[config.mk]
export PLATFORM = ihp-sg13g2
export DESIGN_NAME = nq_result_reporter
export DESIGN_NICKNAME = d
export VERILOG_FILES = /design/src/rtl/nq_result_reporter.sv
export SDC_FILE = /design/constraint.sdc
export NUM_CORES = 1
export LEC_CHECK = 0
export BUFFER_PORTS_ARGS = -buffer_cell sg13g2_buf_4
export CORE_AREA = 18 18 218 221
export CTS_BUF_LIST = sg13g2_buf_8
export DETAILED_ROUTE_END_ITERATION = 12
export DIE_AREA = 0 0 236 239
export GPL_TIMING_DRIVEN = 0
export PLACE_DENSITY = 0.64
export RECOVER_POWER = 50
export SETUP_SLACK_MARGIN = 0.15
export SKIP_LAST_GASP = 1
export SLEW_MARGIN = 40
export SYNTH_ARGS = -nofsm -noshare
export SYNTH_HDL_FRONTEND = slang
export SYNTH_SLANG_ARGS = --single-unit
[constraint.sdc]
create_clock -name clk -period 1.5 [get_ports clk]
set_input_delay 0.3 -clock clk [delete_from_list [all_inputs] [get_ports clk]]
set_output_delay 0.3 -clock clk [all_outputs]
set_load 0.01 [all_outputs]
[src/rtl/nq_result_reporter.sv]
// nq_result_reporter
// Measures cycles from reset release until the solver array's `done` rises,
// captures `sum` and the cycle count once, then streams them out as a framed
// byte packet over valid/ready: 0xA5, result[7:0]..result[63:56], cycles LE,
// and an optional trailing XOR checksum byte.
// Optional feature macro: NQ_REPORT_CHECKSUM_EN (adds the checksum byte).
module nq_result_reporter #(
    parameter int CYCLE_W = 48
) (
    input  logic               clk,
    input  logic               reset,
    input  logic [63:0]        sum,
    input  logic               done,
    output logic [7:0]         tx_data,
    output logic               tx_valid,
    input  logic               tx_ready,
    output logic [63:0]        result,
    output logic [CYCLE_W-1:0] cycles,
    output logic               result_valid,
    output logic               busy
);

    localparam int CYC_BYTES = CYCLE_W / 8;
`ifdef NQ_REPORT_CHECKSUM_EN
    localparam int CHK_BYTES = 1;
`else
    localparam int CHK_BYTES = 0;
`endif
    localparam int FRAME_LEN = 1 + 8 + CYC_BYTES + CHK_BYTES;
    localparam int IDX_W     = 5;
    localparam logic [IDX_W-1:0] LAST_IDX = IDX_W'(FRAME_LEN - 1);

    typedef enum logic [1:0] {
        S_RUN  = 2'd0,
        S_SEND = 2'd1,
        S_HOLD = 2'd2
    } state_t;

    state_t             r_state;
    state_t             w_state_next;
    logic [CYCLE_W-1:0] r_cnt;
    logic               r_done_q;
    logic [IDX_W-1:0]   r_idx;
    logic [63:0]        r_result;
    logic [CYCLE_W-1:0] r_cycles;
    logic               r_result_valid;

    logic               w_capture;
    logic               w_fire;
    logic               w_last;
    logic [7:0]         w_tx_data;
    logic [7:0]         w_frame [FRAME_LEN];

    // Capture only on a rising edge of done while still measuring
    assign w_capture = (r_state == S_RUN) & done & ~r_done_q;
    assign w_fire    = (r_state == S_SEND) & tx_ready;
    assign w_last    = (r_idx == LAST_IDX);

    // State register
    always_ff @(posedge clk) begin
        if (reset) begin
            r_state <= S_RUN;
        end else begin
            r_state <= w_state_next;
        end
    end

    // Next-state logic: RUN until capture, SEND until last byte accepted, then HOLD forever
    always_comb begin
        w_state_next = r_state;
        case (r_state)
            S_RUN:   if (w_capture) w_state_next = S_SEND;
            S_SEND:  if (w_fire && w_last) w_state_next = S_HOLD;
            S_HOLD:  w_state_next = S_HOLD;
            default: w_state_next = S_RUN;
        endcase
    end

    // Cycle counter, done history, capture registers and byte index
    always_ff @(posedge clk) begin
        if (reset) begin
            r_cnt          <= '0;
            r_done_q       <= 1'b0;
            r_idx          <= '0;
            r_result       <= '0;
            r_cycles       <= '0;
            r_result_valid <= 1'b0;
        end else begin
            r_done_q <= done;
            // Saturating count; the value before this edge's increment is what gets captured
            if (r_cnt != {CYCLE_W{1'b1}}) begin
                r_cnt <= r_cnt + 1'b1;
            end
            if (w_capture) begin
                r_result       <= sum;
                r_cycles       <= r_cnt;
                r_result_valid <= 1'b1;
                r_idx          <= '0;
            end else if (w_fire) begin
                r_idx <= r_idx + 1'b1;
            end
        end
    end

    // Frame byte table built purely from captured registers, so tx_data is stable under backpressure
    assign w_frame[0] = 8'hA5;
    generate
        for (genvar gi = 0; gi < 8; gi++) begin : g_res_bytes
            assign w_frame[1 + gi] = r_result[gi*8 +: 8];
        end
        for (genvar gi = 0; gi < CYC_BYTES; gi++) begin : g_cyc_bytes
            assign w_frame[9 + gi] = r_cycles[gi*8 +: 8];
        end
    endgenerate

`ifdef NQ_REPORT_CHECKSUM_EN
    logic [7:0] w_chk;

    // XOR of every payload byte (header excluded)
    always_comb begin
        w_chk = 8'h00;
        for (int i = 0; i < 8; i++) begin
            w_chk = w_chk ^ r_result[i*8 +: 8];
        end
        for (int i = 0; i < CYC_BYTES; i++) begin
            w_chk = w_chk ^ r_cycles[i*8 +: 8];
        end
    end

    assign w_frame[FRAME_LEN-1] = w_chk;
`endif

    // Select the current frame byte; outside SEND the bus idles at zero
    always_comb begin
        w_tx_data = 8'h00;
        if (r_state == S_SEND) begin
            for (int i = 0; i < FRAME_LEN; i++) begin
                if (r_idx == IDX_W'(i)) begin
                    w_tx_data = w_frame[i];
                end
            end
        end
    end

    assign tx_data      = w_tx_data;
    assign tx_valid     = (r_state == S_SEND);
    assign busy         = (r_state == S_SEND);
    assign result       = r_result;
    assign cycles       = r_cycles;
    assign result_valid = r_result_valid;

endmodule

[Word level (Yosys, flattened, before mapping)]
Index checks and enable logic that the tools add are counted.
Word-level totals
  flip-flop bits (word level): 169
  bits of input ports: 68
  output and inout bits: 123
  word-level logic and storage cells: 56
Operators by class
  add/subtract/negate cells: 2
  equality and inequality tests: 19
  multiplexer cells: 19
  bitwise operators: 4
  reduce and logical (&&, ||, !) cells: 5
Operators by type and width (number)
  $mux W8: 16
  $add A48 B1 Y48 const B: 1
  $ne A48 B48 Y1 const B: 1
  $eq A5 B4 Y1 const B: 7
  $eq A5 B3 Y1 const B: 4
  $eq A5 B2 Y1 const B: 2
  $pmux W2 S3: 1
  $add A5 B1 Y5 const B: 1
  $eq A5 B1 Y1 const B: 1
  $logic_not A5 Y1: 1
  $mux W2: 2
  $and A1 B1 Y1: 3
  $eq A2 B1 Y1 const B: 1
  $eq A2 B2 Y1 const B: 1
  $logic_not A2 Y1: 1
  $ne A2 B1 Y1 const B: 1
  $ne A2 B2 Y1 const B: 1
  $reduce_and A2 Y1: 1
  $reduce_or A2 Y1: 1
  $logic_and A1 B1 Y1: 1
  $not A1 Y1: 1

[Longest topological paths before layout]
Gate-level depths: netlist of run 1.
  depth after elaboration: 17
  gate-level depth with buffers: 9
  mapped depth without buffers: 6

[Worst setup path after synthesis of run 1]
OpenSTA, ideal clock, no wires.
  path type: reg2reg
  from: register r_cnt[19]
  to: register r_cnt[41]
  setup time: 0.118 ns
  arrival: 1.322 ns
  path slack: 0.060 ns
  stages on the path, launching flop included: 9
  clock period less this slack: 1.440 ns
  cells stage by stage: dfrbpq_1 -> and4_1 -> buf_8 -> nand4_1 -> buf_8 -> nor4_2 -> buf_8 -> nand4_1 -> mux2_1
On the way
  longest elaborated chain between the ends: 1
RTL lines
  from (decl): RTL line 41  | logic [CYCLE_W-1:0] r_cnt;
  from (signal assigned): RTL line 92  | r_cnt <= r_cnt + 1'b1;
  $add A48 B1 Y48 or $ne A48 B48 Y1 (tied branches): RTL line 92, 91
Parallel ways exist; a longest one is shown, timed or not.
A chain may end at the register's enable or synchronous reset.

[Final worst setup path of run 1]
  from: register r_idx[4]
  to: output tx_data[2]
On the way
  longest elaborated chain between the ends: 17
RTL lines
  from (decl): RTL line 43  | logic [IDX_W-1:0] r_idx;
  from (signal assigned): RTL line 100  | r_idx <= r_idx + 1'b1;
  $logic_not A5 Y1: RTL line 138  | if (r_idx == IDX_W'(i)) begin
  $mux W8 (14 in a row): RTL line 138
  $mux W8 *: RTL line 138
  $mux W8 *: RTL line 136  | if (r_state == S_SEND) begin
  to (decl): RTL line 14  | output logic [7:0] tx_data,
Mark *: on every way between the ends. The rest lies on a longest branch, timed or not.

==> results of run 1 <==
## logic make-up (layout without fill, tap and decap cells)
family	count (synthesis)	after routing	synth area share, %
buffers and inverters	109	516	5.91
AOI/OAI and AO/OA	210	210	12.7
and+or+nand+nor	463	463	24.9
muxes	31	31	3.56
DFF	169	169	52.4
xor gates and xnor gates	5	5	0.459
other	1	169	0.0459
## synth_stat cells (3+ instances only)
cell type / number
xnor2_1: 3
buf_4: 7
or3_1: 6
nor4_1: 11
buf_8: 7
dfrbpq_1: 169
and4_1: 23
a21oi_1: 143
buf_1: 61
nor2_1: 49
nor3_1: 34
nand2b_1: 7
o21ai_1: 13
mux2_1: 31
or2_1: 3
and2_1: 6
nand2_1: 245
a22oi_1: 50
nand3_1: 16
buf_2: 11
nor2b_1: 31
and3_1: 8
nand4_1: 17
inv_1: 23
## sequential cells by signal (all words and copies together) (netlist names)
name	cells
cycles	48
r_cnt	48
r_done_q	1
r_idx	5
r_state	2
result	64
result_valid	1
## final timing paths
| kind | slack, ns | end | start |
|---|---|---|---|
| max | -0.34 | tx_data[2] | r_idx[4] |
| max reg2reg | -0.11 | r_cnt[41] | r_cnt[14] |
| min | 0.17 | result[60] | sum[60] |
| min reg2reg | 0.30 | result_valid | result_valid |
## what timing repair did
action                                  in CTS  in global routing
pin swaps                                   75                 33
resized for setup                          152                 51
setup buffers                               85                 18
endpoints found under the hold margin        0                  0
endpoints found under the setup margin     152                121
## final cells by class
| type | count | area share [%] |
|---|---|---|
| clock buffers | 49 | 4.92 |
| multi-input cells | 709 | 29.8 |
| tie cells | 169 | 5.22 |
| repair buffers | 349 | 20.0 |
| plain buffers | 86 | 3.98 |
| inverters | 23 | 0.541 |
| clock inverters | 9 | 0.209 |
| flip-flops and latches | 169 | 35.3 |
## layer usage
layer / vias up / GRT usage (%) / part of all wire, %
Metal3: 418 / 16.7 / 42
Metal1: 4519 / - / -
Metal2: 4291 / 28.9 / 50
Metal4: 4 / 0.824 / 7.9
Metal5: - / 0 / 0.010
## stage by stage
step | instances | hold WS, ns
2_1_floorplan | 1156 | 0.275
4_1_cts | 1545 | 0.142
5_1_grt | 1563 | 0.134
3_5_place_dp | 1402 | 0.300
3_3_place_gp | 1345 | 0.287
6_report | 1563 | 0.165
## power groups by stage
| stage | Combinational [mW] | Sequential, mW | Clock, mW |
|---|---|---|---|
| global route | 0.825 | 6.34 | 4.03 |
| detailed placement | 0.697 | 6.38 | 0 |
| finish | 0.761 | 6.33 | 3.81 |
| CTS | 0.744 | 6.33 | 3.83 |
| floorplan | 0.277 | 6.36 | 0 |
| global placement | 0.645 | 6.38 | 0 |
## tightest hold or removal path, cell delays in order
cell,delay [ns]
buf_4,0.06
nand2_1,0.03
a21oi_1,0.05
==> results_dict.tcl, run 1 <==
set metrics [dict create \
    outcome "complete, but fails checks" \
    violations_in_the_final_reports "max-fanout violations, negative setup slack" \
    metal2_length_mm 25.1 \
    dp_hpwl_mm 38.7 \
    path_clk_slew_ns 0.03 \
    grt.overflow.total 0 \
    rows 53 \
    cts_num_sinks 169 \
    wl_metal4_mm 3.95 \
    tritoncts "done" \
    hold_buffers 0 \
    switching_share_of_total_power_pct 17.5 \
    timing_hold_violations_final 0 \
    final_area_mm2 0.0235 \
    final.min_clock_period_ns 1.84 \
    core_area_mm2 0.0400 \
    layout.cells.most_common_list "nand2_1 (243), buf_4 (184), tiehi (169)" \
    timing.final.setup_violations 45 \
    clock_tree.root_cell "buf_8" \
    die_area_mm2 0.0564 \
    timing.hold.worst_path_depth 3 \
    cellPowerDensity_mw_per_mm2 464 \
    worstSetupStartpointType "register" \
    clock_latency_ns 0.31 \
    clock_path_buffers 3 \
    grt_pass1_wl_mm 70.7 \
    reg2reg_depth 10 \
    worst_slew_margin_rel_pct 86.0 \
    globalplace.congestion 0.490 \
    antenna_nets_post_route 0 \
    critical_path.slowest_cell "nor2_2" \
    worst_hold_path_type "input pin to register" \
    finalPower_mw 10.9 \
    synth.cell_area_mm2 0.0158 \
    main_synth_ff_type "dfrbpq_1" \
    initial_standard_cell_utilization_of_the_core_pct 39.5 \
    drt_wl_total_mm 49.8 \
    grt_antenna_before_repair 0 \
    multiInputGateArea_mm2 0.00701 \
    utilization_pct 58.7 \
    timing.critical_path.fanout_max 5 \
    die_w_um 236 \
    max-vdd-ir-drop_v 0.00937 \
    total_leakage_power_nw 1200 \
    worst-path-stages 9 \
    finalMaxSlewViolations 0 \
    max_cap_viol_count 0 \
    all_layer_global_routing_usage_pct 11.3 \
    yosys.cell_types.count 33 \
    sequential_cell_area_mm2 0.00830 \
    worst_clock_skew_ns 0.00956 \
    routed_via_density 5.91 \
    tapCellCount 0 \
    post_synth_main_area_contributors "dfrbpq_1 (52%), nand2_1 (11%), a21oi_1 (8.2%)" \
    critical_path.top_delay_family "simple AND/OR/NAND/NOR gates" \
    critical_path.endpoint_type "primary output" \
    drc_errors 0 \
    synth_top_cell_by_area "dfrbpq_1" \
    cts_buffers 49 \
    placedInstanceArea_mm2 0.0202 \
    grt_max_degree 17 \
    io_buffer_count 189 \
    antenna_cells_inserted 0 \
    vias 9232 \
    share_clk_of_total_power_pct 34.9 \
    power_frac_comb_pct 7.0 \
    switchingPower_mw 1.91 \
    timing.fmax_ghz 0.543 \
    setup_ws_ns -0.341 \
    top_level_ports 191 \
    max_fanout_violation_count 1 \
    fill_cells 2151 \
    metal3_length_mm 20.7 \
    drt_first_iter_violations 708 \
    chipHeight_um 239 \
    critPathMaxStageDelay_ns 0.20 \
    drt_first_pass_iters 5 \
    final_layout_size_suffix_gt1_share_pct 26.4 \
    area_delta_synth_final_pct 48.6 \
    synthCells 988 \
    place_worst_setup_slack_ns -0.643 \
    worst-endpoint-required_ns 1.20 \
    tns_ns -4.57 \
    setup_repair_after_global_routing_missed_its_margin "yes" \
    postSynthRegisterBits 169 \
    worst_pin_slew_ns 0.350 \
    critPathBufInv 4 \
    ctsHtreeMaxLevel 5 \
    grt_pass1_vias 8806 \
    final_min_period_over_clock_period_pct 123 \
    final_common_cell "nand2_1" \
    ys_warn_count 1 \
    nNetsFinal 1624 \
    critPathKind "register to primary output" \
    post_synth_top_area_share_pct 52.4 \
    critical_path.cell_chain "buf_8 > buf_16 > nand3b_1 > nor2_2 > buf_1 > a22oi_1 > and4_1 > a21oi_2 > buf_8" \
    internal-power_mw 9.00 \
    seq_power_share_pct 58.1 \
    syn-mean-instance-area_um2 16.0 \
    worstPathArrival_ns 1.54 \
    share_of_synthesized_area_occupied_by_flip_flops_and_latches_pct 52.4 \
    detail_route.wl_per_cell_um 31.8 \
    cpMostUsedCell "buf_8" \
]
Power figures use the tool's default switching activity.
==> run 2: changes to the inputs <==
--- a/config.mk
+++ b/config.mk
@@ -11,7 +11,7 @@
 export DETAILED_ROUTE_END_ITERATION = 12
 export DIE_AREA = 0 0 236 239
 export GPL_TIMING_DRIVEN = 0
-export PLACE_DENSITY = 0.64
+export PLACE_DENSITY_LB_ADDON = 0.3
 export RECOVER_POWER = 50
 export SETUP_SLACK_MARGIN = 0.15
 export SKIP_LAST_GASP = 1
==> run 2 against run 1 <==
The run still ends with max-fanout violations, negative setup slack unresolved. Setup slack got worse by 0.11 ns. Non-clock buffer count increased by 24. Critical endpoint is now r_state[0]. Largest cell class unchanged. Utilization down 0.18 points. Clock-buffer cell count unchanged. Sequential cell count unchanged.
==> results_dict.tcl, run 2 (synthesis results as in run 1) <==
set metrics [dict create \
    outcome "complete, but fails checks" \
    violations_in_the_final_reports "max-fanout violations, negative setup slack" \
    antenna_cells_inserted 0 \
    max-vdd-ir-drop_v 0.0102 \
    critPathKind "register to register" \
    grt_antenna_before_repair 0 \
    finalMaxSlewViolations 0 \
    holdWs_ns 0.157 \
    all_layer_global_routing_usage_pct 11.3 \
    timing.final.setup_violations 37 \
    io_buffer_count 189 \
    finalPower_mw 10.9 \
    cts_num_sinks 169 \
    nNetsFinal 1648 \
    critical_path.cell_chain "buf_8 > buf_16 > nand3b_1 > buf_1 > nor2_2 > buf_2 > buf_2 > buf_1 > buf_2 > buf_1 > buf_1 > buf_1 > buf_1 > buf_1 > buf_1 > buf_1 > buf_1 > buf_1 > buf_2 > a21o_1 > a21oi_1" \
    min-delay-start "sum[0]" \
    worst_slew_margin_rel_pct 84.8 \
    max_cap_viol_count 0 \
    place_worst_setup_slack_ns -0.658 \
    setup_repair_after_global_routing_missed_its_margin "yes" \
    detail_route.wl_per_cell_um 32.0 \
    sequential_cell_area_mm2 0.00831 \
    drt_wl_total_mm 50.8 \
    die_w_um 236 \
    dp_hpwl_mm 38.4 \
    area_delta_synth_final_pct 48.1 \
    antenna_nets_post_route 0 \
    drc_errors 0 \
    clock_tree.root_cell "buf_8" \
    cpMostUsedCell "buf_1" \
    critPathMaxStageDelay_ns 0.19 \
    timing.critical_path.fanout_max 5 \
    worst_hold_path_type "input pin to register" \
    cts_buffers 49 \
    total_leakage_power_nw 1190 \
    critical_path.top_delay_family "buffers and inverters" \
    timing.fmax_ghz 0.514 \
    utilization_pct 58.5 \
    fill_cells 2124 \
    final_layout_size_suffix_gt1_share_pct 20.7 \
    critPathBufInv 17 \
    cellPowerDensity_mw_per_mm2 465 \
    routed_via_density 6.04 \
    drt_first_pass_iters 5 \
    r2r-start "r_idx[4]" \
    multiInputGateArea_mm2 0.00702 \
    globalplace.congestion 0.456 \
    grt.overflow.total 0 \
    timing_hold_violations_final 0 \
    final_min_period_over_clock_period_pct 130 \
    worst_pin_slew_ns 0.382 \
    worstSetupStartpointType "register" \
    largest_register_ff_count 64 \
    worstPathArrival_ns 2.13 \
    tapCellCount 0 \
    chipHeight_um 239 \
    grt_pass1_wl_mm 71.1 \
    worst-endpoint-required_ns 1.68 \
    max_fanout_violation_count 1 \
    clock_path_buffers 3 \
    path_clk_slew_ns 0.03 \
    vias 9589 \
    top_level_ports 191 \
    die_area_mm2 0.0564 \
    ctsHtreeMaxLevel 5 \
    worst_clock_skew_ns 0.00981 \
    core_area_mm2 0.0400 \
    critical_path.slowest_cell "dfrbpq_2" \
    layout.cells.most_common_list "nand2_1 (241), buf_1 (211), tiehi (169)" \
    setup_ws_ns -0.446 \
    grt_max_degree 17 \
    initial_standard_cell_utilization_of_the_core_pct 39.5 \
    drt_first_iter_violations 895 \
    final_common_cell "nand2_1" \
    clock_latency_ns 0.31 \
    startpoint "r_idx[4]" \
    grt_pass1_vias 8908 \
    tritoncts "done" \
    critical_path.endpoint_type "register" \
    rows 53 \
    tns_ns -4.31 \
    final.min_clock_period_ns 1.95 \
]
run 2: cell count changes in the layout (fill, tap and decap cells not counted), moves of 3 or more:
| cell | before | now |
|---|---|---|
| buf_1 | 145 | 211 |
| buf_2 | 43 | 46 |
| buf_4 | 184 | 86 |
| dfrbpq_1 | 157 | 151 |
| dfrbpq_2 | 12 | 18 |
| dlygate4sd2_1 | 4 | 56 |
run 2: final timing paths:
check            endpoint  slack, ns  depth (start not counted)
max reg2reg    r_state[0]      -0.45                         21
min             result[0]       0.16                          3
max            r_state[0]      -0.45                         21
min reg2reg  result_valid       0.30                          2
run 2: area by class of cell:
type / instances / area share, %
buffer: 86 / 4.04
clock buffer: 49 / 4.93
clock inverter: 9 / 0.209
inverter: 23 / 0.535
multi-input combinational: 709 / 30.0
sequential: 169 / 35.5
tie: 169 / 5.24
timing repair buffer: 373 / 19.6
run 2: worst reg2reg max path, stage by stage, from the launching register on:
cell,delay [ns]
dfrbpq_2,0.19
buf_8,0.08
buf_16,0.07
nand3b_1,0.13
buf_1,0.11
nor2_2,0.06
buf_2,0.09
buf_2,0.07
buf_1,0.07
buf_2,0.07
buf_1,0.06
buf_1,0.07
buf_1,0.08
buf_1,0.07
buf_1,0.06
buf_1,0.07
buf_1,0.06
buf_1,0.06
buf_1,0.07
buf_2,0.10
a21o_1,0.11
a21oi_1,0.06
run 2: layer usage:
layer | routed length [um] | part of all wire [%] | GRT usage (%) | vias to the layer above
Metal1 | - | - | - | 4584
Metal5 | 61 | 0.12 | 0 | -
Metal2 | 25000 | 49 | 28.9 | 4450
Metal3 | 20800 | 41 | 16.6 | 547
Metal4 | 4910 | 9.7 | 1.15 | 8
run 2: timing repair:
action,CTS,global route
setup buffers,99,28
gates resized for setup,146,83
hold buffers,0,0
endpoints found under the setup margin,154,122
pin swaps,63,51
run 2: stage by stage:
step / instance area (um^2) / cells
6_report: 23400 / 1587
5_1_grt: 23400 / 1587
4_1_cts: 23100 / 1559
3_5_place_dp: 20200 / 1402
3_3_place_gp: 19800 / 1345
2_1_floorplan: 17100 / 1156
run 2: report_power, final:
group          total [mW]  internal, mW  switching [mW]
Clock                3.84          2.41            1.42
Combinational       0.725         0.306           0.419
Sequential           6.33          6.25          0.0785
Total                10.9          8.96            1.92
==> run 3: changes to the inputs <==
--- a/config.mk
+++ b/config.mk
@@ -6,6 +6,8 @@
 export NUM_CORES = 1
 export LEC_CHECK = 0
 export BUFFER_PORTS_ARGS = -buffer_cell sg13g2_buf_4
+export CELL_PAD_IN_SITES_DETAIL_PLACEMENT = 1
+export CELL_PAD_IN_SITES_GLOBAL_PLACEMENT = 1
 export CORE_AREA = 18 18 218 221
 export CTS_BUF_LIST = sg13g2_buf_8
 export DETAILED_ROUTE_END_ITERATION = 12
==> run 3 against run 2 <==
The flow still finishes with violations (max-fanout violations, negative setup slack). Register-to-register slack improved by 0.28 ns. Combinational power rose by 2.8%. Power rose by 0.26%. Setup slack improved by 0.079 ns. Utilization fell by 0.39 points. Sequential power barely moved. Wire length rose by 11%. Sequential share of layout area rose by 0.20 points. Non-clock buffer count fell by 9. Via count rose by 0.53%. Clock power barely moved. Fmax rose by 4.2%. Largest cell class unchanged.
==> results_dict.tcl, run 3 (synthesis results as in run 1) <==
set metrics [dict create \
    critical_path.slowest_cell "dfrbpq_1" \
    worst-endpoint-required_ns 1.20 \
    area_delta_synth_final_pct 47.2 \
    clock_tree.root_cell "buf_8" \
    initial_standard_cell_utilization_of_the_core_pct 39.5 \
    final_common_cell "nand2_1" \
    setup_repair_after_global_routing_missed_its_margin "yes" \
    worst_hold_path_type "input pin to register" \
    startpoint "r_idx[3]" \
    setup_ws_ns -0.367 \
    die_area_mm2 0.0564 \
    routed_via_density 6.11 \
    core_area_mm2 0.0400 \
    placedInstanceArea_mm2 0.0202 \
    clock_latency_ns 0.31 \
    globalplace.congestion 0.542 \
    tapCellCount 0 \
    drt_first_pass_iters 5 \
    timing.final.setup_violations 67 \
    cellPowerDensity_mw_per_mm2 469 \
    nNetsFinal 1639 \
    final_area_mm2 0.0233 \
    critPathMaxStageDelay_ns 0.16 \
    drt_wl_total_mm 56.4 \
    detail_route.wl_per_cell_um 35.7 \
    critical_path.endpoint_type "primary output" \
    cts_buffers 49 \
    drt_first_iter_violations 612 \
    final_min_period_over_clock_period_pct 124 \
    finalMaxSlewViolations 0 \
    min-delay-start "sum[29]" \
    max_cap_viol_count 0 \
    cts_num_sinks 169 \
    timing_hold_violations_final 0 \
    worst_clock_skew_ns 0.00827 \
    grt_pass1_wl_mm 77.6 \
    final_layout_size_suffix_gt1_share_pct 19.7 \
    ctsHtreeMaxLevel 5 \
    top_level_ports 191 \
    path_clk_slew_ns 0.03 \
    clock_path_buffers 3 \
    critPathKind "register to primary output" \
    chipHeight_um 239 \
    fill_cells 2700 \
    drc_errors 0 \
    max-vdd-ir-drop_v 0.00838 \
    final.min_clock_period_ns 1.87 \
    timing.fmax_ghz 0.536 \
    worstSetupStartpointType "register" \
    vias 9640 \
    r2r-start "r_cnt[23]" \
    critical_path.cell_chain "buf_2 > buf_8 > or2_1 > buf_8 > nor4_2 > buf_2 > a22oi_1 > and4_1 > a21oi_2 > buf_8" \
    grt_max_degree 17 \
    grt_pass1_vias 9420 \
    io_buffer_count 189 \
    dp_hpwl_mm 40.6 \
    timing.critical_path.fanout_max 6 \
    place_worst_setup_slack_ns -0.603 \
    all_layer_global_routing_usage_pct 12.4 \
    worst_slew_margin_rel_pct 87.5 \
    cpMostUsedCell "buf_8" \
    grt_antenna_before_repair 1 \
    largest_register_ff_count 64 \
    antenna_nets_post_route 0 \
    tritoncts "done" \
    violations_in_the_final_reports "max-fanout violations, negative setup slack" \
    antenna_cells_inserted 0 \
    max_fanout_violation_count 1 \
    total_leakage_power_nw 1020 \
    worstPathArrival_ns 1.57 \
    grt.overflow.total 0 \
    rows 53 \
    layout.cells.most_common_list "nand2_1 (242), buf_1 (206), tiehi (169)" \
    outcome "complete, but fails checks" \
    worst_pin_slew_ns 0.314 \
    die_w_um 236 \
]
==> run 3: cell count changes in the layout (fill, tap and decap cells not counted), moves of 5 or more <==
cell	previous run	this run
buf_1	211	206
dfrbpq_1	151	156
dlygate4sd2_1	56	62
dfrbpq_2	18	13
buf_4	86	93
buf_2	46	35
==> run 3: report_power, final <==
group / switching [mW] / internal (mW) / total, mW
clock network: 1.43 / 2.41 / 3.84
registers: 0.0830 / 6.25 / 6.33
logic: 0.439 / 0.306 / 0.745
==> run 3: timing repair <==
item,in CTS,in global routing
resized for setup,137,69
hold buffers,0,0
setup endpoints to repair,144,122
pin swaps,53,50
setup buffers,74,44
==> run 3: worst paths after layout <==
check,slack [ns],endpoint,cells after the start
worst max-delay path,-0.37,tx_data[4],10
worst min-delay path,0.16,result[29],3
worst max register to register,-0.17,cycles[23],19
worst min register to register,0.30,result_valid,2
==> run 3: per-layer routing <==
layer,track usage [%],wire [um]
Metal2,31.5,29600
Metal3,18.1,22600
Metal4,1.26,4130
Metal5,0,21
==> run 3: worst max-delay path, delay by kind of cell, from the launching register on <==
family / cells / cell delay [ns]
AND/OR/NAND/NOR: 3 / 0.40
buffers and inverters: 5 / 0.49
AO/OA/AOI/OAI: 2 / 0.21
flip-flops: 1 / 0.16
==> run 3: area by class of cell <==
type,count,area (um^2),share of cell area [%]
sequential,169,8300,35.7
multi-input combinational,709,7010,30.1
timing repair buffer,364,4460,19.2
tie,169,1230,5.27
clock buffer,49,1160,4.97
buffer,86,943,4.05
inverter,23,127,0.546
clock inverter,9,49.0,0.211
==> run 3: through the flow <==
stage	setup TNS (ns)	power, mW	util, %	std cells	hold slack, ns
floorplan	0	6.64	-	1156	0.275
global placement	-14.10	7.03	49.5	1345	0.284
detailed placement	-37.15	7.09	50.6	1402	0.292
CTS	-2.89	10.9	57.5	1534	0.130
global route	-12.99	11.2	58.2	1578	0.122
finish	-5.44	10.9	58.2	1578	0.162
